## src/rtl/alu_arbiter_pkg.sv

```systemverilog
// Shared definitions for the two-requester ALU arbiter: datapath width, ALU
// operation and branch-compare codes, and the result-slot state encoding.
package alu_arbiter_pkg;

    localparam int XLEN = 32;

    localparam logic [3:0] ALU_CTRL_ADD  = 4'd0;
    localparam logic [3:0] ALU_CTRL_SUB  = 4'd1;
    localparam logic [3:0] ALU_CTRL_AND  = 4'd2;
    localparam logic [3:0] ALU_CTRL_OR   = 4'd3;
    localparam logic [3:0] ALU_CTRL_XOR  = 4'd4;
    localparam logic [3:0] ALU_CTRL_SLL  = 4'd5;
    localparam logic [3:0] ALU_CTRL_SRL  = 4'd6;
    localparam logic [3:0] ALU_CTRL_SRA  = 4'd7;
    localparam logic [3:0] ALU_CTRL_SLT  = 4'd8;
    localparam logic [3:0] ALU_CTRL_SLTU = 4'd9;
    localparam logic [3:0] ALU_CTRL_LUI  = 4'd10;

    // Branch-compare codes; ALU_BNONE selects the plain ALU result.
    localparam logic [2:0] ALU_BNONE = 3'd0;
    localparam logic [2:0] ALU_BEQ   = 3'd1;
    localparam logic [2:0] ALU_BNE   = 3'd2;
    localparam logic [2:0] ALU_BLT   = 3'd3;
    localparam logic [2:0] ALU_BGE   = 3'd4;
    localparam logic [2:0] ALU_BLTU  = 3'd5;
    localparam logic [2:0] ALU_BGEU  = 3'd6;

    typedef enum logic {
        ARB_EMPTY = 1'b0,
        ARB_FULL  = 1'b1
    } arb_state_e;

endpackage

```

## src/rtl/alu_arbiter_if.sv

```systemverilog
// Bundle of the two requester channels and the result channel of alu_arbiter.
// The master side is the requesters/consumer; the slave side is the arbiter.
interface alu_arbiter_if #(
    parameter int XLEN = alu_arbiter_pkg::XLEN
);
    logic            r0_valid;
    logic            r0_ready;
    logic [XLEN-1:0] r0_a;
    logic [XLEN-1:0] r0_b;
    logic [3:0]      r0_aluctrl;
    logic [2:0]      r0_aluctrl1;

    logic            r1_valid;
    logic            r1_ready;
    logic [XLEN-1:0] r1_a;
    logic [XLEN-1:0] r1_b;
    logic [3:0]      r1_aluctrl;
    logic [2:0]      r1_aluctrl1;

    logic            res_valid;
    logic            res_ready;
    logic [XLEN-1:0] res_data;
    logic            res_src;

    modport master (
        output r0_valid, r0_a, r0_b, r0_aluctrl, r0_aluctrl1,
        output r1_valid, r1_a, r1_b, r1_aluctrl, r1_aluctrl1,
        output res_ready,
        input  r0_ready, r1_ready, res_valid, res_data, res_src
    );

    modport slave (
        input  r0_valid, r0_a, r0_b, r0_aluctrl, r0_aluctrl1,
        input  r1_valid, r1_a, r1_b, r1_aluctrl, r1_aluctrl1,
        input  res_ready,
        output r0_ready, r1_ready, res_valid, res_data, res_src
    );

endinterface

```

## src/rtl/alu_arbiter_alu.sv

```systemverilog
// Purely combinational ALU: arithmetic/logic result per aluctrl, or a 0/1
// branch-compare result when aluctrl1 is nonzero. Unknown codes give 0.
module alu_arbiter_alu #(
    parameter int XLEN = alu_arbiter_pkg::XLEN
) (
    input  logic [XLEN-1:0] a_i,
    input  logic [XLEN-1:0] b_i,
    input  logic [3:0]      aluctrl_i,
    input  logic [2:0]      aluctrl1_i,
    output logic [XLEN-1:0] y_o
);
    import alu_arbiter_pkg::*;

    localparam int SHW = $clog2(XLEN);

    logic [SHW-1:0]  shamt;
    logic            eq;
    logic            lt_s;
    logic            lt_u;
    logic            cmp;
    logic [XLEN-1:0] op_res;

    assign shamt = b_i[SHW-1:0];
    assign eq    = (a_i == b_i);
    assign lt_s  = ($signed(a_i) < $signed(b_i));
    assign lt_u  = (a_i < b_i);

    // NOTE: every always_comb output gets a default first, so no path can infer a latch.
    always_comb begin
        op_res = '0;
        case (aluctrl_i)
            ALU_CTRL_ADD:  op_res = a_i + b_i;
            ALU_CTRL_SUB:  op_res = a_i - b_i;
            ALU_CTRL_AND:  op_res = a_i & b_i;
            ALU_CTRL_OR:   op_res = a_i | b_i;
            ALU_CTRL_XOR:  op_res = a_i ^ b_i;
            ALU_CTRL_SLL:  op_res = a_i << shamt;
            ALU_CTRL_SRL:  op_res = a_i >> shamt;
            ALU_CTRL_SRA:  op_res = $unsigned($signed(a_i) >>> shamt);
            ALU_CTRL_SLT:  op_res = {{(XLEN-1){1'b0}}, lt_s};
            ALU_CTRL_SLTU: op_res = {{(XLEN-1){1'b0}}, lt_u};
            ALU_CTRL_LUI:  op_res = b_i;
            default:       op_res = '0;
        endcase
    end

    always_comb begin
        cmp = 1'b0;
        case (aluctrl1_i)
            ALU_BEQ:  cmp = eq;
            ALU_BNE:  cmp = !eq;
            ALU_BLT:  cmp = lt_s;
            ALU_BGE:  cmp = !lt_s;
            ALU_BLTU: cmp = lt_u;
            ALU_BGEU: cmp = !lt_u;
            default:  cmp = 1'b0;
        endcase
    end

    assign y_o = (aluctrl1_i != ALU_BNONE) ? {{(XLEN-1){1'b0}}, cmp} : op_res;

endmodule

```

## src/rtl/alu_arbiter.sv

```systemverilog
// Shares one ALU between two requesters through a one-entry result slot.
// Define ALU_ARB_RR_EN for round-robin arbitration; otherwise r0 has fixed priority.
module alu_arbiter #(
    parameter int XLEN = alu_arbiter_pkg::XLEN
) (
    input  logic          clk,
    input  logic          rstn,
    alu_arbiter_if.slave  bus
);
    import alu_arbiter_pkg::*;

    arb_state_e      state_q, state_d;
    logic [XLEN-1:0] a_q, a_d;
    logic [XLEN-1:0] b_q, b_d;
    logic [3:0]      ctrl_q, ctrl_d;
    logic [2:0]      ctrl1_q, ctrl1_d;
    logic            src_q, src_d;

    logic            slot_open;
    logic            prefer1;
    logic            grant0;
    logic            grant1;
    logic            accept;
    logic            consume;
    logic [XLEN-1:0] alu_y;

    // Gating with rstn keeps both readies low while reset is held.
    assign slot_open = rstn && ((state_q == ARB_EMPTY) || bus.res_ready);
    assign consume   = (state_q == ARB_FULL) && bus.res_ready;
    assign accept    = grant0 || grant1;

`ifdef ALU_ARB_RR_EN
    logic ptr_q, ptr_d;

    // The requester just granted loses priority for the next contested cycle.
    assign prefer1 = ptr_q;
    assign ptr_d   = accept ? grant0 : ptr_q;

    always_ff @(posedge clk or negedge rstn) begin
        if (!rstn) ptr_q <= 1'b0;
        else       ptr_q <= ptr_d;
    end
`else
    assign prefer1 = 1'b0;
`endif

    always_comb begin
        grant0 = 1'b0;
        grant1 = 1'b0;
        if (slot_open) begin
            if (bus.r0_valid && bus.r1_valid) begin
                grant0 = !prefer1;
                grant1 = prefer1;
            end else begin
                grant0 = bus.r0_valid;
                grant1 = bus.r1_valid;
            end
        end
    end

    always_comb begin
        state_d = state_q;
        case (state_q)
            ARB_EMPTY: if (accept) state_d = ARB_FULL;
            ARB_FULL:  if (consume && !accept) state_d = ARB_EMPTY;
            default:   state_d = ARB_EMPTY;
        endcase
    end

    always_comb begin
        a_d     = a_q;
        b_d     = b_q;
        ctrl_d  = ctrl_q;
        ctrl1_d = ctrl1_q;
        src_d   = src_q;
        if (accept) begin
            a_d     = grant1 ? bus.r1_a        : bus.r0_a;
            b_d     = grant1 ? bus.r1_b        : bus.r0_b;
            ctrl_d  = grant1 ? bus.r1_aluctrl  : bus.r0_aluctrl;
            ctrl1_d = grant1 ? bus.r1_aluctrl1 : bus.r0_aluctrl1;
            src_d   = grant1;
        end
    end

    // NOTE: sequential state uses non-blocking assignments so every register samples pre-edge values.
    always_ff @(posedge clk or negedge rstn) begin
        if (!rstn) begin
            // NOTE: captured operands are reset too, so res_data reads 0 rather than X in reset.
            state_q <= ARB_EMPTY;
            a_q     <= '0;
            b_q     <= '0;
            ctrl_q  <= '0;
            ctrl1_q <= '0;
            src_q   <= 1'b0;
        end else begin
            state_q <= state_d;
            a_q     <= a_d;
            b_q     <= b_d;
            ctrl_q  <= ctrl_d;
            ctrl1_q <= ctrl1_d;
            src_q   <= src_d;
        end
    end

    alu_arbiter_alu #(.XLEN(XLEN)) u_alu (
        .a_i        (a_q),
        .b_i        (b_q),
        .aluctrl_i  (ctrl_q),
        .aluctrl1_i (ctrl1_q),
        .y_o        (alu_y)
    );

    assign bus.r0_ready  = grant0;
    assign bus.r1_ready  = grant1;
    assign bus.res_valid = (state_q == ARB_FULL);
    assign bus.res_data  = alu_y;
    assign bus.res_src   = src_q;

endmodule
```

## src/flat_wrapper.sv

```systemverilog
// flat-port wrapper written by rule: the top's interface ports become plain ports
module alu_arbiter_flat import alu_arbiter_pkg::*;
#(
    parameter int XLEN = alu_arbiter_pkg::XLEN
)
  (clk, rstn, bus_r0_valid, bus_r0_a, bus_r0_b, bus_r0_aluctrl, bus_r0_aluctrl1, bus_r1_valid, bus_r1_a, bus_r1_b, bus_r1_aluctrl, bus_r1_aluctrl1, bus_res_ready, bus_r0_ready, bus_r1_ready, bus_res_valid, bus_res_data, bus_res_src);
  alu_arbiter_if #(.XLEN(XLEN)) bus_i ();
  input  logic clk;
  input  logic rstn;
  input wire logic [$bits(bus_i.r0_valid)-1:0] bus_r0_valid;
  input wire logic [$bits(bus_i.r0_a)-1:0] bus_r0_a;
  input wire logic [$bits(bus_i.r0_b)-1:0] bus_r0_b;
  input wire logic [$bits(bus_i.r0_aluctrl)-1:0] bus_r0_aluctrl;
  input wire logic [$bits(bus_i.r0_aluctrl1)-1:0] bus_r0_aluctrl1;
  input wire logic [$bits(bus_i.r1_valid)-1:0] bus_r1_valid;
  input wire logic [$bits(bus_i.r1_a)-1:0] bus_r1_a;
  input wire logic [$bits(bus_i.r1_b)-1:0] bus_r1_b;
  input wire logic [$bits(bus_i.r1_aluctrl)-1:0] bus_r1_aluctrl;
  input wire logic [$bits(bus_i.r1_aluctrl1)-1:0] bus_r1_aluctrl1;
  input wire logic [$bits(bus_i.res_ready)-1:0] bus_res_ready;
  output wire logic [$bits(bus_i.r0_ready)-1:0] bus_r0_ready;
  output wire logic [$bits(bus_i.r1_ready)-1:0] bus_r1_ready;
  output wire logic [$bits(bus_i.res_valid)-1:0] bus_res_valid;
  output wire logic [$bits(bus_i.res_data)-1:0] bus_res_data;
  output wire logic [$bits(bus_i.res_src)-1:0] bus_res_src;
  assign bus_i.r0_valid = bus_r0_valid;
  assign bus_i.r0_a = bus_r0_a;
  assign bus_i.r0_b = bus_r0_b;
  assign bus_i.r0_aluctrl = bus_r0_aluctrl;
  assign bus_i.r0_aluctrl1 = bus_r0_aluctrl1;
  assign bus_i.r1_valid = bus_r1_valid;
  assign bus_i.r1_a = bus_r1_a;
  assign bus_i.r1_b = bus_r1_b;
  assign bus_i.r1_aluctrl = bus_r1_aluctrl;
  assign bus_i.r1_aluctrl1 = bus_r1_aluctrl1;
  assign bus_i.res_ready = bus_res_ready;
  assign bus_r0_ready = bus_i.r0_ready;
  assign bus_r1_ready = bus_i.r1_ready;
  assign bus_res_valid = bus_i.res_valid;
  assign bus_res_data = bus_i.res_data;
  assign bus_res_src = bus_i.res_src;
  alu_arbiter #(.XLEN(XLEN)) u_core (.clk(clk), .rstn(rstn), .bus(bus_i));
endmodule
```

## config.mk

```make
export PLATFORM = asap7
export DESIGN_NAME = alu_arbiter_flat
export DESIGN_NICKNAME = d
export VERILOG_FILES = /design/src/rtl/alu_arbiter_pkg.sv /design/src/rtl/alu_arbiter_if.sv /design/src/rtl/alu_arbiter_alu.sv /design/src/rtl/alu_arbiter.sv /design/src/flat_wrapper.sv
export SDC_FILE = /design/constraint.sdc
export NUM_CORES = 1
export LEC_CHECK = 0
export BUFFER_PORTS_ARGS = -buffer_cell BUFx2_ASAP7_75t_R
export CAP_MARGIN = 20
export CORE_MARGIN = 2
export CORE_UTILIZATION = 25
export CORNER = TC
export DETAILED_ROUTE_END_ITERATION = 8
export RECOVER_POWER = 100
export SLEW_MARGIN = 25
export SYNTH_ARGS = -nofsm -noshare
export SYNTH_HDL_FRONTEND = slang
export SYNTH_SLANG_ARGS = --single-unit
```

## constraint.sdc

```tcl
# times in ps, capacitances in fF
create_clock -name clk -period 1570 [get_ports clk]
set_input_delay 314 -clock clk [delete_from_list [all_inputs] [get_ports clk]]
set_output_delay 314 -clock clk [all_outputs]
set_load 1 [all_outputs]
```

==> qor.csv <==
stage,metric,value,unit
run_status,outcome,"finished, violations left",
run_status,violations,"capacitance limit, slew limit",
timing,finalClockSkew,5.44,ps
clock_network,clkLatencyLatePin,62,ps
synthesis,synth.area.top_cells,"DFFASRHQNx1 (14%), OA211x2 (9.7%), OA21x2 (6.9%)",
clock_network,path_clk_slew,23,ps
routing,ant_nets,0,
placed_design,io_buffers,182,
routing,dr.pass1.iters,4,
timing,setup_tns,0,ps
clock_network,cts_setup_buffers,0,
synthesis,ys_top_cells_by_count,"OA211x2 (169), BUFx2 (142), AO21x1 (141)",
placed_design,dp.final_hpwl,6330,um
floorplanning,die_w,32.5,um
power,leakagePower,168,nW
power,ir_drop,0.659,mV
timing,slew_viol_final,65,
synthesis,synth_area,203,um2
clock_network,htreeDepth,3,
final_layout,fin_nets,2012,
floorplanning,die_h,32.5,um
synthesis,synth_top_area_share,0.136,
power,p_per_area,2810,mW/mm2
synthesis,syn_inst,1751,
hold_path,hold_class,flip-flop to flip-flop,
timing,tightest_slew,455,ps
floorplanning,die-area,0.00106,mm2
setup_path,start_kind,flip-flop,
grt,grt_max_degree,77,
timing,rsz0062_at_grt,false,
clock_network,cts_resized,0,
setup_path,rr_worst_depth,4,
synthesis,synth_most_common_cell,OA211x2,
floorplanning,initial_core_util,0.255,
floorplanning,rows,104,
routing,drc_errors,0,
synthesis,ys_ff_latch,73,
hold_path,min_to,u_core.bus.res_src,
timing,min_period,1204,ps
synthesis,synthFlopType,DFFASRHQNx1,
synthesis,ys_seq_area_frac,0.136,
timing,setup_viol,0,
timing,slew_headroom,-0.422,
grt,grt_overflow_total,0,
setup_path,path_class,flip-flop to output pin,
setup_path,reg2reg_to,u_core.b_q[1],
setup_path,r2r_setup_slack,974,ps
hold_path,hold_start,u_core.bus.res_src,
clock_network,clockBufferDepth,2,
routing,totalWireLength,8030,um
clock_network,tritoncts,built,
routing,wl_per_cell,3.77,um
grt,track_usage,0.0855,
placed_design,gp_congestion,0.658,
grt,grt_pass1_vias,16761,
final_layout,syn_to_final_growth,7.35,%
synthesis,avgSynthCellArea,0.116,um2
floorplanning,ios,183,
hold_path,hold_depth,1,
timing,fin_ws,366,ps
floorplanning,coreArea,798,um2
setup_path,crit_path_end_kind,output pin,
timing,hold_viol,0,
synthesis,synth_cell_types,55,
grt,grt_pass1_wl,11200,um
setup_path,crit_fanout,64,
synthesis,synth_warnings,1,
placed_design,pre_cts_slack,627,ps
setup_path,worst_ep_arrival_time,890,ps
final_layout,layout-drive-gt1-share,0.509,
clock_network,root_buffer,BUFx8,
setup_path,crit_slowest_cell,INVx1,
final_layout,diodes,0,
setup_path,max_stage_delay,243,ps
synthesis,synth_area_leader_cell,DFFASRHQNx1,
clock_network,holdBufCountCts,0,
clock_network,cts_buffers,9,
routing,drt_iter0_drc,662,
timing,max_freq,0.831,GHz
setup_path,r2r-start,u_core.b_q[1],
setup_path,crit_chain,BUFx2 -> INVx1 -> FAx1 -> MAJx2 -> MAJx2 -> OA22x2 -> OR5x1 -> AND2x2 -> OA21x2 -> XOR2x2 -> AO221x1 -> OA31x2 -> BUFx2,
timing,min_period_over_period,0.767,
setup_path,startpoint,u_core.b_q[1],
synthesis,synthArstFlopShare,1.00,
clock_network,cts_sinks,73,
setup_path,critPathRequiredTime,1256,ps
routing,via_per_inst,9.62,
final_layout,nFillCells,3667,
routing,vias,20472,
run,cap_violations,1,
## layout make-up
cell class	count	area (um2)	share of cell area
sequential	73	27.7	0.127
multi-input combinational	1404	157	0.721
inverter	96	4.30	0.0197
timing repair buffer	205	15.6	0.0713
tie	73	3.19	0.0146
tap	261	7.61	0.0349
clock inverter	6	0.816	0.00374
clock buffer	10	1.78	0.00815
## cell usage in the layout, fill, tap and decap left out, types with 19 or more instances in the layout
cell         netlist  routed
BUFx2            142     187
OR2x2             99      99
DFFASRHQNx1       73      73
INVx1             93      91
AO222x2           72      72
AO221x1           43      43
OAI21x1           44      44
OR3x1            123     123
NAND2x1           71      71
AO21x1           141     141
XNOR2x2           46      46
AND2x2            88      89
TIEHIx1            1      73
OA21x2           138     138
NOR2x1            55      56
OA211x2          169     169
AOI21x1           36      36
OR4x1             28      28
MAJx2             37      37
AND4x1            23      23
AND3x1            37      37
XOR2x2            19      19
## stage by stage
| step | instances | instance area [um2] | hold slack (ps) | power (mW) | util |
|---|---|---|---|---|---|
| floorplan | 1823 | 206 | 56.5 | 0.483 | - |
| global placement | 2106 | 215 | 59.0 | 0.549 | 0.269 |
| detailed placement | 2108 | 215 | 59.7 | 0.551 | 0.270 |
| CTS | 2124 | 218 | 60.1 | 0.602 | 0.273 |
| global route | 2128 | 218 | 61.5 | 0.627 | 0.274 |
| finish | 2128 | 218 | 59.9 | 0.613 | 0.274 |
## critical path, delay by kind of cell, from the launching register on
| kind | cells | cell delay (ps) |
|---|---|---|
| flip-flops | 1 | 57 |
| XOR/XNOR | 1 | 32 |
| AND/OR/NAND/NOR | 2 | 86 |
| adder cells (fa/ha/maj) | 3 | 163 |
| buffers and inverters | 3 | 346 |
| AO/OA/AOI/OAI | 4 | 125 |
## power breakdown
group / switching, mW / internal, mW / total, mW
combinational: 0.246 / 0.226 / 0.472
clock: 0.0249 / 0.0244 / 0.0493
sequential: 0.0341 / 0.0576 / 0.0917
## worst max path at each step
stage / end / slack, ps / cells past startpoint
CTS: bus_res_data[0] / 553 / 11
finish: bus_res_data[30] / 366 / 13
floorplan: bus_res_data[0] / 728 / 17
detailed placement: bus_res_data[0] / 627 / 19
global placement: bus_res_data[0] / 627 / 11
global route: bus_res_data[30] / 340 / 13
## metal layers
metal / GRT usage / wire (um) / share of wire / vias to the layer above
M4: 0.0375 / 1310 / 0.16 / 247
M2: 0.202 / 2860 / 0.36 / 11181
M6: 0.00172 / 25 / 0.0031 / 0
M1: - / - / - / 6812
M7: 0 / 0 / 0 / -
M3: 0.157 / 3540 / 0.44 / 2216
M5: 0.0204 / 288 / 0.036 / 16
## state kept, by name, indices dropped and copies added, names as in the netlist
register / cells
u_core.bus.res_src: 1
u_core.b_q: 32
u_core.ctrl_q: 4
u_core.bus.res_valid: 1
u_core.a_q: 32
u_core.ctrl1_q: 3
## cells by family (layout without fill, tap and decap cells)
logic type / Yosys count / after routing / synth area share
other: 1 / 73 / 0.000215
AOI/OAI and AO/OA: 741 / 741 / 0.443
DFF: 73 / 73 / 0.136
xor gates and xnor gates: 71 / 71 / 0.0565
and+or+nand+nor: 550 / 550 / 0.246
adders and majority gates: 42 / 42 / 0.0283
buffers and inverters: 273 / 317 / 0.0893
(Power assumes the default switching activity.)
